File: src/rtl/core_pkg.sv
// core_pkg: shared core encodings for PC state, instruction size and comparator ops
package core_pkg;

    typedef enum logic [1:0] {
        PC_STATE_BOOT  = 2'd0,
        PC_STATE_RUN   = 2'd1,
        PC_STATE_FLUSH = 2'd2
    } pc_state_e;

    localparam int INSTR_BYTES = 4;

    typedef enum logic [2:0] {
        CMP_BEQ  = 3'd0,
        CMP_BNE  = 3'd1,
        CMP_BLT  = 3'd2,
        CMP_BGE  = 3'd3,
        CMP_BLTU = 3'd4,
        CMP_BGEU = 3'd5
    } cmp_op_e;

endpackage

File: src/rtl/pc_unit.sv
// pc_unit: fetch PC generator with taken-branch/jump redirect and fixed-length flush
module pc_unit
    import core_pkg::*;
#(
    parameter int              XLEN         = 32,
    parameter logic [XLEN-1:0] RESET_PC     = '0,
    parameter int              FLUSH_CYCLES = 2
) (
    input  logic            clk,
    input  logic            rst_n,
    input  logic            stall,
    input  logic            imem_ready,
    input  logic            br_valid,
    input  logic            b,
    input  logic            jmp_valid,
    input  logic [XLEN-1:0] target,
    output logic [XLEN-1:0] pc,
    output logic            pc_valid,
    output logic            flush,
    output logic            misalign
);

    localparam int CW = $clog2(FLUSH_CYCLES + 1);

    pc_state_e       state, state_nxt;
    logic [CW-1:0]   cnt, cnt_nxt;
    logic [XLEN-1:0] pc_nxt, t;
    logic            redirect, bad_target, go, hold;

    // JALR clears bit 0; bit 1 left set means the target is not word aligned
    assign t          = target & ~XLEN'(1);
    assign redirect   = (state == PC_STATE_RUN) & ((br_valid & b) | jmp_valid);
    assign bad_target = redirect & t[1];
    assign go         = redirect & ~t[1];
    assign hold       = stall | ~imem_ready;

    // State register
    always_ff @(posedge clk or negedge rst_n) begin
        if (!rst_n) state <= PC_STATE_BOOT;
        else        state <= state_nxt;
    end

    // Next state: BOOT lasts one cycle, a good redirect enters FLUSH, counter expiry returns to RUN
    always_comb begin
        state_nxt = (state == PC_STATE_BOOT)                   ? PC_STATE_RUN   :
                    go                                         ? PC_STATE_FLUSH :
                    (state == PC_STATE_FLUSH && cnt == '0)     ? PC_STATE_RUN   :
                                                                 state;
    end

    // Next PC, flush counter and misalign pulse; redirect wins over stall and imem back-pressure
    always_comb begin
        pc_nxt  = (state == PC_STATE_BOOT || bad_target) ? pc :
                  go                                     ? t  :
                  hold                                   ? pc :
                                                           pc + XLEN'(INSTR_BYTES);
        cnt_nxt = go                                      ? CW'(FLUSH_CYCLES - 1) :
                  (state == PC_STATE_FLUSH && cnt != '0)  ? cnt - CW'(1)          :
                                                            cnt;
    end

    // Registered datapath outputs
    always_ff @(posedge clk or negedge rst_n) begin
        if (!rst_n) begin
            pc       <= RESET_PC;
            cnt      <= '0;
            misalign <= 1'b0;
        end else begin
            pc       <= pc_nxt;
            cnt      <= cnt_nxt;
            misalign <= bad_target;
        end
    end

    assign pc_valid = state != PC_STATE_BOOT;
    assign flush    = state == PC_STATE_FLUSH;

endmodule

File: config.mk
export PLATFORM = ihp-sg13g2
export DESIGN_NAME = pc_unit
export DESIGN_NICKNAME = d
export VERILOG_FILES = /design/src/rtl/core_pkg.sv /design/src/rtl/pc_unit.sv
export SDC_FILE = /design/constraint.sdc
export NUM_CORES = 1
export LEC_CHECK = 0
export BUFFER_PORTS_ARGS = -buffer_cell sg13g2_buf_2
export CAP_MARGIN = 30
export CORE_ASPECT_RATIO = 0.5
export CORE_MARGIN = 20
export CORE_UTILIZATION = 35
export CTS_CLUSTER_DIAMETER = 100
export CTS_CLUSTER_SIZE = 7
export DETAILED_ROUTE_END_ITERATION = 7
export PLACE_DENSITY_LB_ADDON = 0.1
export SKIP_CTS_REPAIR_TIMING = 1
export SYNTH_ARGS = -nofsm -noshare
export SYNTH_HDL_FRONTEND = slang
export SYNTH_SLANG_ARGS = --single-unit
File: constraint.sdc
create_clock -name clk -period 2.4 [get_ports clk]
set_input_delay 0.12 -clock clk [delete_from_list [all_inputs] [get_ports clk]]
set_output_delay 0.12 -clock clk [all_outputs]
set_load 0.01 [all_outputs]
# Word-level counts from Yosys, hierarchy flattened
# Index checks and enable logic that the tools add are counted.
[word_totals]
register_bits = 37
latch_bits = 0
mem_bits_rw = 0
mem_bits_ro = 0
input_bits = 39
output_inout_bits = 35
word_cells = 35
mem_count = 0
[op_classes]
n_addsub = 2
mul = 0
div = 0
magnitude_cmp = 0
eq_ne = 3
n_shift = 0
mux = 7
n_bitwise = 9
n_reduce_logical = 10
[ops]
columns = ["op", "n"]
rows = [
  ["32-bit 2-to-1 mux", 2],
  ["32-bit by 3-bit adder with 32-bit output, second input constant", 1],
  ["2-bit 2-to-1 mux", 5],
  ["2-bit nonzero test", 3],
  ["1-bit bitwise AND", 4],
  ["2-bit zero test", 2],
  ["1-bit NOT", 3],
  ["3-bit nonzero test", 1],
  ["2-bit by 1-bit == test with 1-bit output, second input constant", 1],
  ["2-bit == test, second input constant", 1],
  ["1-bit logical AND", 2],
  ["2-bit inequality test, second input constant", 1],
  ["1-bit OR", 2],
  ["2-bit AND reduction", 1],
  ["2-bit by 1-bit subtractor with 2-bit output, second input constant", 1],
  ["1-bit logical OR", 1],
]

# Depth between registers and ports, before layout
# Gate-level depths: netlist of run 1.
[logic_depth]
ltp_word = 7
ltp_mapped = 7
mapped_depth_nobuf = 5

# Least setup slack after synthesis of run 1
# No wires, ideal clock.
[synth_path]
path_kind = "register to register"
start = "register pc[3]"
end = "register pc[22]"
setup_time_ns = 0.133
arrival_time_ns = 1.150
required_ns = 2.267
path_slack_ns = 1.116
path_stages_with_launch = 7
path_buffers = 1
period_less_slack_ns = 1.284
cell_sequence = "dfrbpq_1 nand4_1 nor4_2 buf_8 and2_2 and4_1 a221oi_1"
[synth_between]
elab_chain_len = 3
[synth_rtl]
columns = ["element", "line", "text"]
rows = [
  ["start: declaration", "pc_unit.sv:17", "output logic [XLEN-1:0] pc,"],
  ["start signal: assignment", "pc_unit.sv:69", "pc <= pc_nxt;"],
  ["32-bit by 3-bit adder with 32-bit output", "pc_unit.sv:56", "pc + XLEN'(INSTR_BYTES);"],
  ["32-bit 2-to-1 mux", "pc_unit.sv:55", "hold ? pc :"],
  ["32-bit 2-to-1 mux", "pc_unit.sv:54", "go ? t :"],
]
# Every way passes these cells. The select of a mux whose other input is x is not followed.
# A chain may end at the register's enable or synchronous reset.

# Worst setup path in the final report of run 1
[layout_path]
start = "register pc[2]"
end = "register pc[23]"
# The elaborated chain is that of the path after synthesis.

==> impl_metrics.json, run 1 <==
{
  "cts.clk_slew.worst_paths_ns": 0.03,
  "comb_power_share_pct": 28.7,
  "die_h_um": 115.2,
  "relSlewSlack_pct": 84.15,
  "power_leakage_nw": 385.8,
  "setup_viol": 0,
  "ys_seq_area_share_pct": 43.31,
  "taps": 0,
  "vias": 2265,
  "die_area_mm2": 0.02194,
  "setup_slack_ns": 0.7306,
  "stdcell_area_mm2": 0.004888,
  "rsz0062_at_grt": "no",
  "finClkSkew_ns": 0.002508,
  "clock_path_buffers": 2,
  "tightest_slew_ns": 0.3975,
  "min_path_cells": 3,
  "synthFlopType": "dfrbpq_1",
  "r2r_start": "pc[2]",
  "stdcell_count": 363,
  "antenna_found_initial": 0,
  "synth_warnings": 1,
  "coreArea_mm2": 0.01079,
  "nNetsFinal": 399,
  "period_minus_slack_ns": 1.669,
  "routabilityCongestion": 0.5096,
  "syn_to_final_growth_pct": 23.46,
  "arrival_ns": 1.72,
  "grt_pass1_wl_mm": 14.89,
  "place_area_mm2": 0.004648,
  "status": "complete, no violations",
  "min_to": "pc[27]",
  "initial_core_util_pct": 36.69,
  "setup_tns_ns": 0,
  "clkLatencyLatePin_ns": 0.17,
  "cp-end-kind": "flip-flop",
  "cts_tree": "built",
  "synthTopCellsByArea": "dfrbpq_1 (43%), o21ai_1 (8.3%), nand3_1 (5.5%), a21oi_1 (5.0%), a221oi_1 (3.3%)",
  "grt_usage_pct": 5.889,
  "maxCapViolCount": 0,
  "dp_slack_ns": 0.7389,
  "hold_class": "input pin to flip-flop",
  "drt_pre_antenna_iters": 4,
  "r2r-end": "pc[23]",
  "dieWidth_um": 190.4,
  "diodes": 0,
  "seqPwrFrac_pct": 52.5,
  "max-vdd-ir-drop_uv": 8699,
  "synth_top_cell_by_area": "dfrbpq_1",
  "finalMaxSlewViolations": 0,
  "cts_made_buffers": 9,
  "drt_iter0_drc": 129,
  "regArea_mm2": 0.001715,
  "hpwl_mm": 7.643,
  "boundaryPins": 74,
  "netlist_area_mm2": 0.003959,
  "ant_nets": 0,
  "drive_above_1_share_pct": 22.87,
  "fmax_ghz": 0.5990,
  "dp.cells": 349,
  "netSwitchingFraction_pct": 30.62,
  "wl_metal2_mm": 5.124,
  "drt_wl_total_mm": 9.556,
  "drc": 0,
  "p_clk_share_pct": 18.9,
  "worstHoldStart": "target[27]",
  "fill_cells": 701,
  "ys_ff_latch": 35,
  "critPathLaunchType": "flip-flop",
  "crit_type": "flip-flop to flip-flop",
  "row_count": 19,
  "p_int_mw": 1.642,
  "p_total_mw": 2.367,
  "p_per_area_mw_per_mm2": 484.3,
  "yosysUniqueCellTypes": 30,
  "root_buffer": "buf_8",
  "grt-ovfl-total": 0,
  "grt_pass1_vias": 2297,
  "io_buffers": 70,
  "crit_fanout": 8,
  "routed_via_density": 6.240,
  "postSynthAreaPerCell_um2": 14.72,
  "wl_metal3_mm": 4.327,
  "cp.required_ns": 2.45,
  "switching_power_uw": 724.7,
  "clkSinkCount": 35,
  "grt_max_degree": 9,
  "yosys.area.top_type_share_pct": 43.31,
  "drv_fanout": 0,
  "multi_input_comb_area_mm2": 0.002012,
  "cts_htree_levels": 3,
  "synthCells": 269,
  "avgRoutedWirePerCell_um": 26.33,
  "r2r_slack_ns": 0.73,
  "hold_violations": 0,
  "metal4_length_um": 103,
  "r2r_cells": 6,
  "post-route-period-util_pct": 69.56
}
[final cells by class]
cell class                 count  area share, %
multi-input combinational    201          41.17
timing repair buffer          97          17.00
tie                            2         0.2970
inverter                      14          1.559
clock buffer                   9          4.343
clock inverter                 5         0.5568
sequential                    35          35.08
[logic make-up after synthesis]
logic type / Yosys count / synth area share, %
mux: 1 / 0.4583
buf+inv: 32 / 5.683
simple gates: 115 / 28.46
compound gates: 85 / 21.90
other cells: 1 / 0.1833
flops: 35 / 43.31
[state kept, by name, indices dropped and copies added, names as in the netlist]
register	cells
misalign	1
state	2
cnt	2
pc	30
[critical path, stage by stage (launching register included)]
cell      delay [ns]
dfrbpq_1        0.25
nand4_1         0.31
nor4_2          0.35
buf_1           0.19
nand3_1         0.20
or4_1           0.21
nand3_1         0.04
[synth_stat cells (3+ instances only)]
master	count
a21o_1	8
a21oi_1	22
a221oi_1	9
a22oi_1	10
and2_1	7
and3_1	6
and4_1	4
buf_1	16
dfrbpq_1	35
inv_1	14
nand2_1	13
nand2b_1	6
nand3_1	24
nand4_1	11
nor2_1	17
nor3_1	7
nor4_1	6
o21ai_1	36
or4_1	3
[cells in the final DEF, fill, tap and decap left out, types with 6 or more instances in the layout]
cell	Yosys	routed
a21oi_1	22	22
nand4_1	11	11
a22oi_1	10	10
and2_1	7	7
o21ai_1	36	36
nand3_1	24	24
inv_1	14	19
nor2_1	17	17
and3_1	6	6
a221oi_1	9	9
nor4_1	6	6
nand2_1	13	13
dfrbpq_1	35	35
nor3_1	7	7
a21o_1	8	8
nand2b_1	6	6
buf_8	1	9
buf_2	1	70
buf_1	16	27
[layer usage]
metal,track usage [%],vias up,part of all wire [%]
Metal1,-,1209,-
Metal2,14.16,1031,54
Metal3,9.859,25,45
Metal4,0,0,1.1
Metal5,0,-,0
[per-stage QoR]
stage / hold slack (ns) / util, %
2_1_floorplan: 0.2170 / -
3_3_place_gp: 0.2775 / 43.08
3_5_place_dp: 0.2857 / 43.08
4_1_cts: 0.1148 / 45.30
5_1_grt: 0.1162 / 45.30
6_report: 0.1255 / 45.30
[power by group through the flow]
stage          clock, mW  sequential [mW]  combinational [mW]
2_1_floorplan          0             1.25               0.358
3_3_place_gp           0             1.24               0.683
3_5_place_dp           0             1.25               0.690
4_1_cts            0.459             1.25               0.692
5_1_grt            0.481             1.27               0.765
6_report           0.446             1.24               0.679
[worst max-delay path by stage]
| stage | from | to | slack [ns] | cells past startpoint |
|---|---|---|---|---|
| after CTS | pc[2] | pc[23] | 0.72 | 6 |
| after floorplan | pc[3] | pc[22] | 1.12 | 6 |
| after global placement | state[1] | pc[11] | 0.74 | 7 |
| final | pc[2] | pc[23] | 0.73 | 6 |
| after global routing | pc[2] | pc[23] | 0.56 | 6 |
| after detailed placement | pc[2] | pc[30] | 0.74 | 6 |
Note: power is estimated with default switching activity, not from simulation.
==> run 2, diff against run 1 <==
--- a/config.mk
+++ b/config.mk
@@ -5,6 +5,7 @@
 export SDC_FILE = /design/constraint.sdc
 export NUM_CORES = 1
 export LEC_CHECK = 0
+export ABC_AREA = 1
 export BUFFER_PORTS_ARGS = -buffer_cell sg13g2_buf_2
 export CAP_MARGIN = 30
 export CORE_ASPECT_RATIO = 0.5
==> constraint.sdc (replaced) <==
create_clock -name clk -period 1.5 [get_ports clk]
set_input_delay 0.075 -clock clk [delete_from_list [all_inputs] [get_ports clk]]
set_output_delay 0.075 -clock clk [all_outputs]
set_load 0.01 [all_outputs]
==> run 2 against run 1 <==
Compared with the run above: the run now ends with negative setup slack unresolved; combinational power down 22%; clock power increased by 66%; final area up 3.5%; routed wire length is 3.5% lower; utilization up 5.8 points; total power increased by 18%; die area is 4.1% lower; sequential share of layout area down 1.1 points; critical path type unchanged; largest cell class unchanged; highest routed layer unchanged.
==> impl_metrics.json, run 2 <==
{
  "largest_register": "pc",
  "cp.required_ns": 1.55,
  "switching_power_uw": 634.8,
  "max-vdd-ir-drop_uv": 6251,
  "regArea_mm2": 0.001720,
  "grt_max_degree": 9,
  "cts_tree": "built",
  "crit_buf_inv": 1,
  "arrival_ns": 1.70,
  "setup_viol": 14,
  "dp.cells": 380,
  "routed_via_density": 5.324,
  "row_count": 18,
  "metal4_length_um": 132,
  "stdcell_count": 401,
  "netlist_area_mm2": 0.003734,
  "finalMaxSlewViolations": 0,
  "grt_usage_pct": 5.880,
  "status": "finished, violations left",
  "path_cells": "nand2_2, nor3_2, nand4_1, nor3_2, nand4_1, nor3_2, nand3_1, buf_4, nor3_2, nand2_2, nand2_1, nand3_1, nand2_1, nand2_1",
  "path_common_cell": "nor3_2",
  "routabilityCongestion": 0.5263,
  "hold_violations": 0,
  "wl_metal2_mm": 4.851,
  "final_util_pct": 51.10,
  "syn_to_final_growth_pct": 35.42,
  "cts_htree_levels": 3,
  "drt_iter0_drc": 98,
  "critical-path-top-delay-family": "simple AND/OR/NAND/NOR gates",
  "p_clk_share_pct": 26.5,
  "hpwl_mm": 7.466,
  "postSynthAreaPerCell_um2": 13.78,
  "tightest_slew_ns": 0.2483,
  "synthTopCellsByArea": "dfrbpq_1 (46%), o21ai_1 (11%), nand2_1 (6.6%), a21oi_1 (5.8%), inv_1 (5.7%)",
  "finClkSkew_ns": 0.004753,
  "diodes": 0,
  "initial_core_util_pct": 37.73,
  "yosys.area.top_type_share_pct": 45.92,
  "seqPwrFrac_pct": 54.5,
  "multi_input_comb_area_mm2": 0.001740,
  "synth_top_cell_by_area": "dfrbpq_1",
  "wl_metal3_mm": 4.242,
  "layout_commonest_cell": "buf_2",
  "crit_path_top_delay_cell": "nand4_1",
  "grt_pass1_vias": 2164,
  "r2r-end": "pc[31]",
  "boundaryPins": 74,
  "synth_top_cells_by_count": "o21ai_1 (44), inv_1 (39), dfrbpq_1 (35), nand2_1 (34), a21oi_1 (24)",
  "crit_type": "flip-flop to flip-flop",
  "critPathLaunchType": "flip-flop",
  "r2r_cells": 14,
  "power_leakage_nw": 325.3,
  "maxCapViolCount": 0,
  "clkLatencyLatePin_ns": 0.17,
  "coreArea_mm2": 0.009896,
  "worstSetupStartpoint": "pc[3]",
  "drive_above_1_share_pct": 28.18,
  "drt_wl_total_mm": 9.225,
  "cp-end-kind": "flip-flop",
  "grt-ovfl-total": 0,
  "crit_cells": 14,
  "cts.clk_slew.worst_paths_ns": 0.03,
  "synth_most_common_cell": "o21ai_1",
  "rsz0062_at_grt": "yes",
  "final_cell_mix": "buf_2 (76), buf_1 (47), o21ai_1 (44)",
  "crit_fanout": 3,
  "r2r_slack_ns": -0.15,
  "min_path_cells": 2,
  "cts_made_buffers": 9,
  "clkSinkCount": 35,
  "drc": 0,
  "avgRoutedWirePerCell_um": 23.00,
  "ant_nets": 0,
  "io_buffers": 70,
  "vias": 2135,
  "drt_pre_antenna_iters": 4,
  "synthCells": 271,
  "clock_path_buffers": 2,
  "ys_ff_latch": 35,
  "drv_fanout": 0,
  "synthFlopType": "dfrbpq_1",
  "largest_reg_flops": 30,
  "top_regs": "pc x30, cnt x2, state x2",
  "nNetsFinal": 435,
  "ys_seq_area_share_pct": 45.92,
  "relSlewSlack_pct": 90.10,
  "die_area_mm2": 0.02103,
  "fill_cells": 611,
  "r2r_start": "pc[3]",
  "post-route-period-util_pct": 109.9,
  "netSwitchingFraction_pct": 22.75,
  "die_h_um": 113.0,
  "yosysUniqueCellTypes": 26,
  "setup_slack_ns": -0.1481,
  "p_int_mw": 2.155,
  "taps": 0,
  "dieWidth_um": 186.1,
  "violations": "negative setup slack",
  "hold_class": "input pin to flip-flop",
  "synth_warnings": 1,
  "antenna_found_initial": 0,
  "fmax_ghz": 0.6068,
  "period_minus_slack_ns": 1.648,
  "cpPeakStageDelay_ns": 0.20,
  "endpoint": "pc[31]",
  "routed.top_layer": "Metal4",
  "grt_pass1_wl_mm": 13.76,
  "root_buffer": "buf_8",
  "comb_power_share_pct": 19.0,
  "p_per_area_mw_per_mm2": 551.9
}
[run 2: cell count changes after synthesis, moves of 8 or more]
cell	previous run	this run
a221oi_1	9	0
inv_1	14	39
nand2_1	13	34
nand3_1	24	9
nand4_1	11	3
o21ai_1	36	44
[run 2: how the worst min path moves through the flow]
stage	slack [ns]	end	startpoint
6_report	0.07	misalign	target[1]
5_1_grt	0.06	misalign	target[1]
4_1_cts	0.06	misalign	target[1]
3_5_place_dp	0.25	misalign	target[1]
3_3_place_gp	0.25	misalign	target[1]
2_1_floorplan	0.17	cnt[0]	rst_n
[run 2: cell families (layout without fill, tap and decap cells)]
logic type,after synthesis,count (layout),synth area share (%)
AOI/OAI and AO/OA,85,85,21.86
xor gates and xnor gates,6,6,2.333
buffers and inverters,53,182,8.601
DFF,35,35,45.92
other,1,2,0.1944
and+or+nand+nor,91,91,21.09
[run 2: final cells by class]
type	instances	area share [%]
tie	2	0.2870
inverter	40	4.377
timing repair buffer	126	21.89
multi-input combinational	182	34.41
clock buffer	11	4.485
clock inverter	5	0.5382
sequential	35	34.02
[run 2: metrics by stage]
step                cell area, µm²  setup TNS (ns)  power, mW  hold slack (ns)  setup WS [ns]
global placement              4705         -0.9536      2.045           0.2483        -0.1115
floorplan                     3747          -2.013      1.758           0.1720        -0.2973
finish                        5057          -1.317      2.791          0.07315        -0.1481
CTS                           4959          -1.697      2.803          0.05988        -0.1914
global route                  5057          -3.934      2.919          0.06459        -0.3160
detailed placement            4705          -1.488      2.053           0.2479        -0.1738
[run 2: power by group through the flow]
stage	Sequential [mW]	Combinational, mW	Clock, mW
global route	1.54	0.592	0.792
floorplan	1.56	0.196	0
global placement	1.53	0.517	0
finish	1.52	0.529	0.740
detailed placement	1.53	0.521	0
CTS	1.52	0.524	0.756
[run 2: routing by layer]
layer	vias to the layer above	track usage, %
Metal1	1177	-
Metal2	931	13.93
Metal3	27	10.05
Metal4	0	0
Metal5	-	0
